$ cat src/rtl/seg_value_ctrl.sv
// Binary-to-3-digit 7-segment converter: sequential double-dabble (one step per clock), then encode.
// Patterns are active-low {dp,g..a}; outputs hold until the ENCODE edge, which also pulses upd_done.
module seg_value_ctrl #(
  parameter int VAL_W    = 10,
  parameter bit BLANK_LZ = 1'b1
) (
  input  logic             clk,
  input  logic             rst,
  input  logic             in_valid,
  output logic             in_ready,
  input  logic [VAL_W-1:0] in_value,
  input  logic [1:0]       in_dp,
  output logic [7:0]       seg_data_0,
  output logic [7:0]       seg_data_1,
  output logic [7:0]       seg_data_2,
  output logic             busy,
  output logic             upd_done
);

  localparam int CNT_W = $clog2(VAL_W);

  typedef enum logic [1:0] {S_IDLE, S_SHIFT, S_ENCODE} state_t;

  state_t              r_state;
  state_t              w_next;
  logic [VAL_W-1:0]    r_val;
  logic [11:0]         r_bcd;
  logic [CNT_W-1:0]    r_cnt;
  logic [1:0]          r_dp;
  logic                r_ovf;
  logic [7:0]          r_seg0, r_seg1, r_seg2;
  logic                r_upd;
  logic [11:0]         w_adj;
  logic [12+VAL_W-1:0] w_sh;
  logic [7:0]          w_pat0, w_pat1, w_pat2;

  function automatic logic [7:0] f_seg(input logic [3:0] d);
    case (d)
      4'd0:    f_seg = 8'hC0;
      4'd1:    f_seg = 8'hF9;
      4'd2:    f_seg = 8'hA4;
      4'd3:    f_seg = 8'hB0;
      4'd4:    f_seg = 8'h99;
      4'd5:    f_seg = 8'h92;
      4'd6:    f_seg = 8'h82;
      4'd7:    f_seg = 8'hF8;
      4'd8:    f_seg = 8'h80;
      4'd9:    f_seg = 8'h90;
      default: f_seg = 8'hFF;
    endcase
  endfunction

  always_ff @(posedge clk) begin
    if (rst) r_state <= S_IDLE;
    else     r_state <= w_next;
  end

  always_comb begin
    w_next = r_state;
    case (r_state)
      S_IDLE:   if (in_valid) w_next = S_SHIFT;
      S_SHIFT:  if (r_cnt == CNT_W'(VAL_W - 1)) w_next = S_ENCODE;
      S_ENCODE: w_next = S_IDLE;
      default:  w_next = S_IDLE;
    endcase
  end

  always_comb begin
    in_ready = (r_state == S_IDLE);
    busy     = ~in_ready;
  end

  // Add-3 on every nibble >= 5 before the shift, all nibbles in parallel
  always_comb begin
    w_adj = r_bcd;
    for (int i = 0; i < 3; i++) begin
      if (r_bcd[i*4 +: 4] >= 4'd5) w_adj[i*4 +: 4] = r_bcd[i*4 +: 4] + 4'd3;
    end
    w_sh = {w_adj, r_val} << 1;
  end

  always_comb begin
    w_pat0 = f_seg(r_bcd[11:8]);
    w_pat1 = f_seg(r_bcd[7:4]);
    w_pat2 = f_seg(r_bcd[3:0]);
    if (BLANK_LZ && (r_bcd[11:8] == 4'd0)) begin
      w_pat0 = 8'hFF;
      if (r_bcd[7:4] == 4'd0) w_pat1 = 8'hFF;
    end
    if (r_ovf) begin
      w_pat0 = 8'hBF;
      w_pat1 = 8'hBF;
      w_pat2 = 8'hBF;
    end
    case (r_dp)
      2'd1:    w_pat0[7] = 1'b0;
      2'd2:    w_pat1[7] = 1'b0;
      2'd3:    w_pat2[7] = 1'b0;
      default: ;
    endcase
  end

  always_ff @(posedge clk) begin
    if (rst) begin
      r_val  <= '0;
      r_bcd  <= '0;
      r_cnt  <= '0;
      r_dp   <= '0;
      r_ovf  <= 1'b0;
      r_seg0 <= 8'hFF;
      r_seg1 <= 8'hFF;
      r_seg2 <= 8'hFF;
      r_upd  <= 1'b0;
    end else begin
      r_upd <= 1'b0;
      case (r_state)
        S_IDLE: if (in_valid) begin
          r_val <= in_value;
          r_dp  <= in_dp;
          r_ovf <= (32'(in_value) > 32'd999);
          r_bcd <= '0;
          r_cnt <= '0;
        end
        S_SHIFT: begin
          r_bcd <= w_sh[12+VAL_W-1:VAL_W];
          r_val <= w_sh[VAL_W-1:0];
          r_cnt <= r_cnt + 1'b1;
        end
        S_ENCODE: begin
          r_seg0 <= w_pat0;
          r_seg1 <= w_pat1;
          r_seg2 <= w_pat2;
          r_upd  <= 1'b1;
        end
        default: ;
      endcase
    end
  end

  assign seg_data_0 = r_seg0;
  assign seg_data_1 = r_seg1;
  assign seg_data_2 = r_seg2;
  assign upd_done   = r_upd;

endmodule

$ cat config.mk
export PLATFORM = ihp-sg13g2
export DESIGN_NAME = seg_value_ctrl
export DESIGN_NICKNAME = d
export VERILOG_FILES = /design/src/rtl/seg_value_ctrl.sv
export SDC_FILE = /design/constraint.sdc
export NUM_CORES = 1
export LEC_CHECK = 0
export ABC_AREA = 0
export ABC_CLOCK_PERIOD_IN_PS = 3600
export BUFFER_PORTS_ARGS = -buffer_cell sg13g2_buf_2
export CAP_MARGIN = 30
export CORE_MARGIN = 24
export CORE_UTILIZATION = 52
export DETAILED_ROUTE_END_ITERATION = 8
export HOLD_SLACK_MARGIN = 0.06
export PLACE_DENSITY = 0.8
export REMOVE_ABC_BUFFERS = 1
export SYNTH_ARGS = -nofsm -noshare
export SYNTH_HDL_FRONTEND = slang
export SYNTH_SLANG_ARGS = --single-unit
$ cat constraint.sdc
create_clock -name clk -period 3.6 [get_ports clk]
set_input_delay 0.36 -clock clk [delete_from_list [all_inputs] [get_ports clk]]
set_output_delay 0.36 -clock clk [all_outputs]
set_load 0.02 [all_outputs]
==> qor.csv, run 1 <==
metric,value,unit
CP Launch Type,flip-flop,
FILL cells,618,
Crit path depth,9,
CP peak stage delay,0.41,ns
Hold Fails Final Rpt,0,
DR vias,3096,
Area Growth Syn to Fin,17.83,%
Post-Route WL,11.32,mm
sequential area share after synthesis,54.58,%
Max-slew headroom,81.88,%
final worst-path cycle share,47.71,%
"CTS clk-pin slew, worst paths",0.03,ns
outcome,"complete, but fails checks",
share of cells above drive strength 1,12.43,%
Slowest cell on crit path,a221oi_1,
max-fanout violation count,1,
RR Startpoint,r_state[0],
CP Data Arrival Time,1.92,ns
vias per cell,5.660,
post-route antenna net violation count,0,
"delay-heaviest family, CP",compound AO/OA/AOI/OAI gates,
Max Freq,0.5823,GHz
Layout Skew,0.004152,ns
CP dominant cell by count,buf_1,
Syn Inst Count,409,
failing checks,max-fanout violations,
CP Capture Type,flip-flop,
largest net degree at the start of global routing,17,
fin nets,561,
root buf cell,buf_4,
core footprint,12630,µm²
htree depth,4,
Tap Count,0,
worst skew pair latency,0.33,ns
initial antenna violation count,0,
synth unique cells,37,
Syn Area/Cell,16.90,µm²
Critical Path RT,3.81,ns
leading area contributor after synthesis,dfrbpq_1,
Post-route DRC,0,
Hold Buf Count CTS,0,
CTS Buf Count,17,
worst slew pin tran,0.4545,ns
# Max-Cap Violations,0,
Synth Warn #,1,
post-synthesis register bit count,77,
ys flop type,dfrbpq_1,
Crit. Startpoint,r_state[0],
Setup WS post-layout,1.883,ns
hold crit path type,primary input to flip-flop,
highest ir drop seen on vdd,2848,µV
number of setup buffers added after CTS,0,
Port Buffers,41,
crit-path cells,"buf_1, nand2b_2, buf_1, buf_1, nor3_1, a221oi_1, or2_1, a21o_1, nand3_1",
Worst Path Max Fanout,8,
Final GP Congestion,0.5003,
vias in the first global route,3010,
Core Rows,29,
area of the die,26660,µm²
DRT Pass-1 Iters,4,
number of I/O pins,42,
P per Cell Area,216.0,nW/µm²
RSZ-0062 raised after global routing,false,
Die Y,163.3,µm
Initial Utilization,54.73,%
CTS tree,built,
first-pass GRT wire length,18.60,mm
Total GRT Usage,6.140,%
synth top area cells,"dfrbpq_1 (55%), nor2_1 (7.7%), o21ai_1 (5.6%), a21oi_1 (3.0%), nand2_1 (2.9%)",
max-slew violation count,0,
Post-CTS Resized,0,
Lkg Pwr,0.3247,µW
setup TNS,0,ns
buffer and inverter count on the worst path,3,
number of diodes,0,
Die X,163.3,µm
top-area cell type share of the netlist area,54.58,%
Max clock buf depth,2,
Period minus WS final,1.717,ns
R2R depth,9,
Setup WS pre-CTS,1.929,ns
"Setup violations, final",0,
"Cell Area, Synth",6911,µm²
wire per inst,20.70,µm
drt initial violations,221,
remaining global-route overflow,0,
DP Wirelength,8.740,mm
Crit Path Class,flip-flop to flip-flop,
FF-to-FF setup slack,1.88,ns
Sink Count,77,
## Yosys cell counts, types with 9 or more instances
cell type and instances:
nand2_1 28, nor2_1 73, dfrbpq_1 77, nor3_1 21
a22oi_1 9, o21ai_1 43, nand3_1 16, nand2b_1 11
inv_1 9, buf_1 16, mux2_1 11, a21oi_1 23
## routing by layer
layer / share of wire, % / track usage (%) / wire length (µm)
Metal5: 0 / 0 / 0
Metal4: 4.6 / 0.1198 / 521
Metal3: 40 / 8.796 / 4501
Metal2: 56 / 16.54 / 6301
## cells by family (layout without fill, tap and decap cells)
logic type / count (synthesis) / after routing / synth area share, %
and+or+nand+nor: 190 / 190 / 23.55
xor gates and xnor gates: 4 / 4 / 0.8402
buffers and inverters: 38 / 100 / 5.409
muxes: 11 / 11 / 2.888
DFF: 77 / 77 / 54.58
AOI/OAI and AO/OA: 88 / 88 / 12.62
other: 1 / 77 / 0.1050
## per-stage QoR
stage | hold WS, ns | total power (µW) | instance area (µm²) | cells | util, %
5_1_grt | 0.1671 | 1819 | 8143 | 547 | 64.48
4_1_cts | 0.1873 | 1771 | 8143 | 547 | 64.48
3_3_place_gp | 0.2846 | 1212 | 7735 | 527 | 61.25
3_5_place_dp | 0.2903 | 1214 | 7735 | 527 | 61.25
2_1_floorplan | 0.2661 | 1187 | 7160 | 458 | -
6_report | 0.1918 | 1759 | 8143 | 547 | 64.48
## worst register-to-register path: stages, from the launching register on
cell and delay, ns:
dfrbpq_1 0.18, buf_1 0.14, nand2b_2 0.09, buf_1 0.15, buf_1 0.17, nor3_1 0.06
a221oi_1 0.41, or2_1 0.19, a21o_1 0.11, nand3_1 0.08
## placed cells by master (no fill, tap or decap), types with 2 or more instances in the layout
master / instances
nand2b_1: 11
a221oi_1: 5
nand2_1: 28
nor4_1: 2
or4_1: 3
nand3_1: 16
nor2b_1: 5
buf_2: 41
inv_4: 2
a21oi_1: 23
o21ai_1: 43
and2_1: 3
dfrbpq_1: 77
nor3_1: 21
a21o_1: 7
mux2_1: 11
or2_1: 7
and3_1: 2
tiehi: 77
nand4_1: 5
inv_1: 12
nor2_2: 2
buf_8: 16
nor2_1: 73
nand3b_1: 7
xnor2_1: 3
a22oi_1: 9
buf_1: 28
## final cells by class
type,count,area [µm²],area share [%]
inverters,11,70.76,0.8690
tie cells,77,558.8,6.863
clock buffers,17,391.9,4.813
repair buffers,69,575.2,7.063
multi-input cells,293,2758,33.87
flip-flops and latches,77,3772,46.32
clock inverters,3,16.33,0.2005
## power by group
group	switching (µW)	internal [µW]	total [µW]
combinational	44.9	23.6	68.5
sequential	5.50	1130	1140
clock	217	337	554
## worst min path at each step
stage	startpoint	to	slack, ns	depth (start not counted)
after global routing	in_dp[0]	r_dp[0]	0.17	3
after global placement	r_val[0]	r_val[0]	0.28	2
after floorplan	r_val[0]	r_val[0]	0.27	2
after detailed placement	r_val[0]	r_val[0]	0.29	2
after CTS	rst	r_bcd[2]	0.19	2
final	rst	r_bcd[2]	0.19	2
(Power assumes the default switching activity.)
==> run 2, diff against run 1 <==
Settings changed: ABC_CLOCK_PERIOD_IN_PS 3600 to 1600.
Clock period 3.6 ns to 1.6 ns, I/O delays scaled along.
==> qor.csv, run 2 (synthesized netlist as in run 1, its figures left out) <==
metric,value,unit,change
outcome,"complete, but fails checks",,unchanged
failing checks,max-fanout violations,,unchanged
max-slew violation count,0,,unchanged
Final Instance Area,8216,µm²,was 8143 µm²
Post-route DRC,0,,unchanged
CTS Buf Count,17,,unchanged
first-pass GRT wire length,18.31,mm,was 18.60 mm
CP Launch Type,flip-flop,,unchanged
final worst-path cycle share,91.07,%,was 47.71%
Worst Path Max Fanout,7,,was 8
Max Freq,0.6863,GHz,was 0.5823 GHz
Total GRT Usage,5.983,%,was 6.140%
CP Capture Type,flip-flop,,unchanged
remaining global-route overflow,0,,unchanged
Hold Fails Final Rpt,0,,unchanged
worst skew pair latency,0.33,ns,about the same
Layout Cells excl Fill,553,,was 547
Max-slew headroom,81.71,%,was 81.88%
core footprint,12630,µm²,unchanged
Final GP Congestion,0.5018,,was 0.5003
Port Buffers,41,,unchanged
Layout Skew,0.006515,ns,was 0.004152 ns
Min Hold Slack,0.07671,ns,was 0.1918 ns
Period minus WS final,1.457,ns,was 1.717 ns
Placed Area,7758,µm²,was 7735 µm²
total power,3954,µW,was 1759 µW
final core occ,65.06,%,was 64.48%
most frequent cells in the layout,"dfrbpq_1 (77), tiehi (77), nor2_1 (73)",,unchanged
Core Rows,29,,unchanged
Area Growth Syn to Fin,18.88,%,was 17.83%
"Setup violations, final",0,,unchanged
Crit Path Class,flip-flop to flip-flop,,unchanged
Initial Utilization,54.73,%,unchanged
post-route antenna net violation count,0,,unchanged
area of the die,26660,µm²,unchanged
Post-CTS Resized,0,,unchanged
share of cells above drive strength 1,12.48,%,was 12.43%
drt initial violations,156,,was 221
wire per inst,20.37,µm,was 20.70 µm
CP Data Arrival Time,1.66,ns,was 1.92 ns
largest net degree at the start of global routing,17,,unchanged
vias per cell,5.532,,was 5.660
number of I/O pins,42,,unchanged
Max clock buf depth,2,,unchanged
Sink Count,77,,unchanged
Lkg Pwr,0.3168,µW,was 0.3247 µW
Critical Path RT,1.80,ns,was 3.81 ns
vias in the first global route,3025,,"was 3,010"
P per Cell Area,481.3,nW/µm²,was 216.0 nW/µm²
root buf cell,buf_4,,unchanged
max-fanout violation count,1,,unchanged
Tap Count,0,,unchanged
Post-Route WL,11.26,mm,was 11.32 mm
hold crit path type,primary input to flip-flop,,unchanged
number of diodes,0,,unchanged
placed cell count,530,,was 527
"CTS clk-pin slew, worst paths",0.03,ns,about the same
# Max-Cap Violations,0,,unchanged
fin nets,567,,was 561
initial antenna violation count,0,,unchanged
Die Y,163.3,µm,unchanged
RSZ-0062 raised after global routing,false,,unchanged
DP Wirelength,8.698,mm,was 8.740 mm
DRT Pass-1 Iters,4,,unchanged
htree depth,4,,unchanged
Crit. Startpoint,r_state[0],,unchanged
DR vias,3059,,"was 3,096"
CTS tree,built,,unchanged
worst slew pin tran,0.4587,ns,was 0.4545 ns
RR Startpoint,r_state[0],,unchanged
critical hold path startpoint,in_value[9],,was rst
Die X,163.3,µm,unchanged
highest ir drop seen on vdd,7978,µV,was 2848 µV
## run 2: cell types whose count changed in the layout (fill, tap and decap cells not counted), sizes merged
cell,before,now
dlygate4sd3,0,3
buf,86,89
## run 2: layout make-up
| class | instances | area (µm²) |
|---|---|---|
| clock buffer | 17 | 391.9 |
| clock inverter | 3 | 16.33 |
| fill | 645 | 4413 |
| inverter | 11 | 70.76 |
| multi-input combinational | 293 | 2758 |
| sequential | 77 | 3772 |
| tie | 77 | 558.8 |
| timing repair buffer | 75 | 647.7 |
## run 2: layer usage
metal | wire length, µm | up-vias | track usage (%)
Metal5 | 0 | - | 0
Metal4 | 272 | 0 | 0
Metal3 | 4489 | 54 | 8.651
Metal2 | 6500 | 1335 | 16.13
Metal1 | - | 1670 | -
## run 2: what timing repair did
action                                 4_1_cts  5_1_grt
hold buffers                                 3        0
setup buffers                                0        0
endpoints found under the hold margin        3        0
setup endpoints to repair                    0        0
## run 2: final timing paths
kind	end	slack, ns	depth (start not counted)
worst min-delay path	r_ovf	0.08	5
worst max-delay path	flip-flop	0.14	7
worst min register to register	r_state[1]	0.31	2
worst max register to register	flip-flop	0.14	7
## run 2: report_power, final
group	switching, µW	internal [µW]
sequential	12.9	2550
clock	482	758
combinational	99.8	56.6
total	594	3360
## run 2: metrics by stage
step	worst slack, ns	setup TNS (ns)
finish	0.1428	0
global route	0.01517	0
CTS	0.1584	0
detailed placement	0.1834	0
global placement	0.2676	0
floorplan	-0.07680	-0.2738
## run 2: critical path: stages, from the launching register on
cell,delay (ns)
dfrbpq_1,0.23
buf_1,0.14
nor2b_2,0.19
buf_1,0.18
a22oi_1,0.24
and2_1,0.15
o21ai_1,0.12
a21oi_1,0.08
==> run 3, diff against run 2 <==
Settings changed: MAX_ROUTING_LAYER set to Metal4, PLACE_DENSITY 0.8 to 0.78.
==> qor.csv, run 3 (synthesized netlist as in run 1, its figures left out) <==
metric,value,unit,change
P per Cell Area,481.0,nW/µm²,was 481.3 nW/µm²
Total GRT Usage,8.835,%,was 5.983%
Max clock buf depth,2,,unchanged
number of I/O pins,42,,unchanged
DP Wirelength,9.068,mm,was 8.698 mm
critical hold path startpoint,in_value[9],,unchanged
Crit Path Class,flip-flop to flip-flop,,unchanged
Layout Skew,0.005603,ns,was 0.006515 ns
outcome,"complete, but fails checks",,unchanged
DR vias,3092,,"was 3,059"
max-fanout violation count,1,,unchanged
remaining global-route overflow,0,,unchanged
Placed Area,7795,µm²,was 7758 µm²
Post-CTS Resized,0,,unchanged
initial antenna violation count,0,,unchanged
Max Freq,0.6873,GHz,was 0.6863 GHz
WL Metal4,323,µm,was 272 µm
Tap Count,0,,unchanged
vias in the first global route,3182,,"was 3,025"
highest ir drop seen on vdd,6350,µV,was 7978 µV
FILL cells,636,,was 645
Post-route DRC,0,,unchanged
root buf cell,buf_4,,unchanged
worst skew pair latency,0.33,ns,about the same
number of diodes,0,,unchanged
drt initial violations,177,,was 156
Final Instance Area,8252,µm²,was 8216 µm²
most frequent cells in the layout,"dfrbpq_1 (77), tiehi (77), nor2_1 (73)",,unchanged
Die X,163.3,µm,unchanged
share of cells above drive strength 1,12.41,%,was 12.48%
Critical Path RT,1.80,ns,about the same
hold crit path type,primary input to flip-flop,,unchanged
area of the die,26660,µm²,unchanged
Crit. Startpoint,r_state[0],,unchanged
Area Growth Syn to Fin,19.40,%,was 18.88%
post-route antenna net violation count,0,,unchanged
DRT Pass-1 Iters,4,,unchanged
failing checks,max-fanout violations,,unchanged
RSZ-0062 raised after global routing,false,,unchanged
CTS Buf Count,17,,unchanged
Lkg Pwr,0.3166,µW,was 0.3168 µW
first-pass GRT wire length,19.49,mm,was 18.31 mm
worst slew pin tran,0.4101,ns,was 0.4587 ns
htree depth,4,,unchanged
CTS tree,built,,unchanged
RR Startpoint,r_state[0],,unchanged
Seq. cell area,3772,µm²,unchanged
Initial Utilization,54.73,%,unchanged
Worst Path Max Fanout,7,,unchanged
final worst-path cycle share,90.94,%,was 91.07%
CP Launch Type,flip-flop,,unchanged
Port Buffers,41,,unchanged
max-slew violation count,0,,unchanged
Period minus WS final,1.455,ns,was 1.457 ns
Sink Count,77,,unchanged
vias per cell,5.561,,was 5.532
# Max-Cap Violations,0,,unchanged
Die Y,163.3,µm,unchanged
"Setup violations, final",0,,unchanged
WL Metal2,6.745,mm,was 6.500 mm
CP Data Arrival Time,1.66,ns,about the same
"CTS clk-pin slew, worst paths",0.03,ns,about the same
final core occ,65.34,%,was 65.06%
Hold Buf Count CTS,3,,unchanged
core footprint,12630,µm²,unchanged
Post-Route WL,11.75,mm,was 11.26 mm
CP Capture Type,flip-flop,,unchanged
wire per inst,21.13,µm,was 20.37 µm
number of setup buffers added after CTS,0,,unchanged
Hold Fails Final Rpt,0,,unchanged
Core Rows,29,,unchanged
largest net degree at the start of global routing,17,,unchanged
Metal3 wire len,4.678,mm,was 4.489 mm
fin nets,570,,was 567
area taken by multi-input logic gates,2758,µm²,unchanged
Final GP Congestion,0.6003,,was 0.5018
Max-slew headroom,83.64,%,was 81.71%
[run 3: changes by cell type in the layout (fill, tap and decap cells not counted)]
cell   delta
buf_1     +3
buf_2     -1
buf_8     +1
[run 3: layer usage]
layer	vias to the layer above	track usage (%)	part of all wire, %
Metal2	1336	17.39	57
Metal1	1682	-	-
Metal3	74	9.048	40
Metal5	-	-	0
Metal4	0	0	2.7
[run 3: power by group]
| group | switching, µW | total [µW] | internal [µW] |
|---|---|---|---|
| Sequential | 13.9 | 2560 | 2540 |
| Clock | 493 | 1250 | 758 |
| Combinational | 100 | 159 | 58.1 |
[run 3: path summary, 6_finish.rpt]
kind / to / slack, ns / depth (start not counted)
min: r_ovf / 0.08 / 5
max: flip-flop / 0.14 / 5
min reg2reg: r_val[0] / 0.30 / 2
max reg2reg: flip-flop / 0.14 / 5
[run 3: worst max-delay path, stage by stage, from the launching register on]
cell      delay [ns]
dfrbpq_1        0.24
o21ai_1         0.33
a22oi_1         0.33
nand2_2         0.14
mux2_1          0.20
a21oi_1         0.09
[run 3: per-stage QoR]
stage	worst slack [ns]	total power, µW	setup TNS, ns	instances	hold slack [ns]
2_1_floorplan	-0.07680	2670	-0.2738	458	0.2127
3_3_place_gp	0.2384	2728	0	533	0.2889
3_5_place_dp	0.1783	2732	0	533	0.2997
4_1_cts	0.1683	3996	0	556	0.07162
5_1_grt	0.03696	4100	0	556	0.08247
6_report	0.1449	3969	0	556	0.08427
[run 3: cell type report]
| class | count | area share, % |
|---|---|---|
| clock inverter | 3 | 0.1979 |
| clock buffer | 17 | 4.749 |
| sequential | 77 | 45.71 |
| tie | 77 | 6.772 |
| multi-input combinational | 293 | 33.42 |
| timing repair buffer | 78 | 8.289 |
| inverter | 11 | 0.8575 |
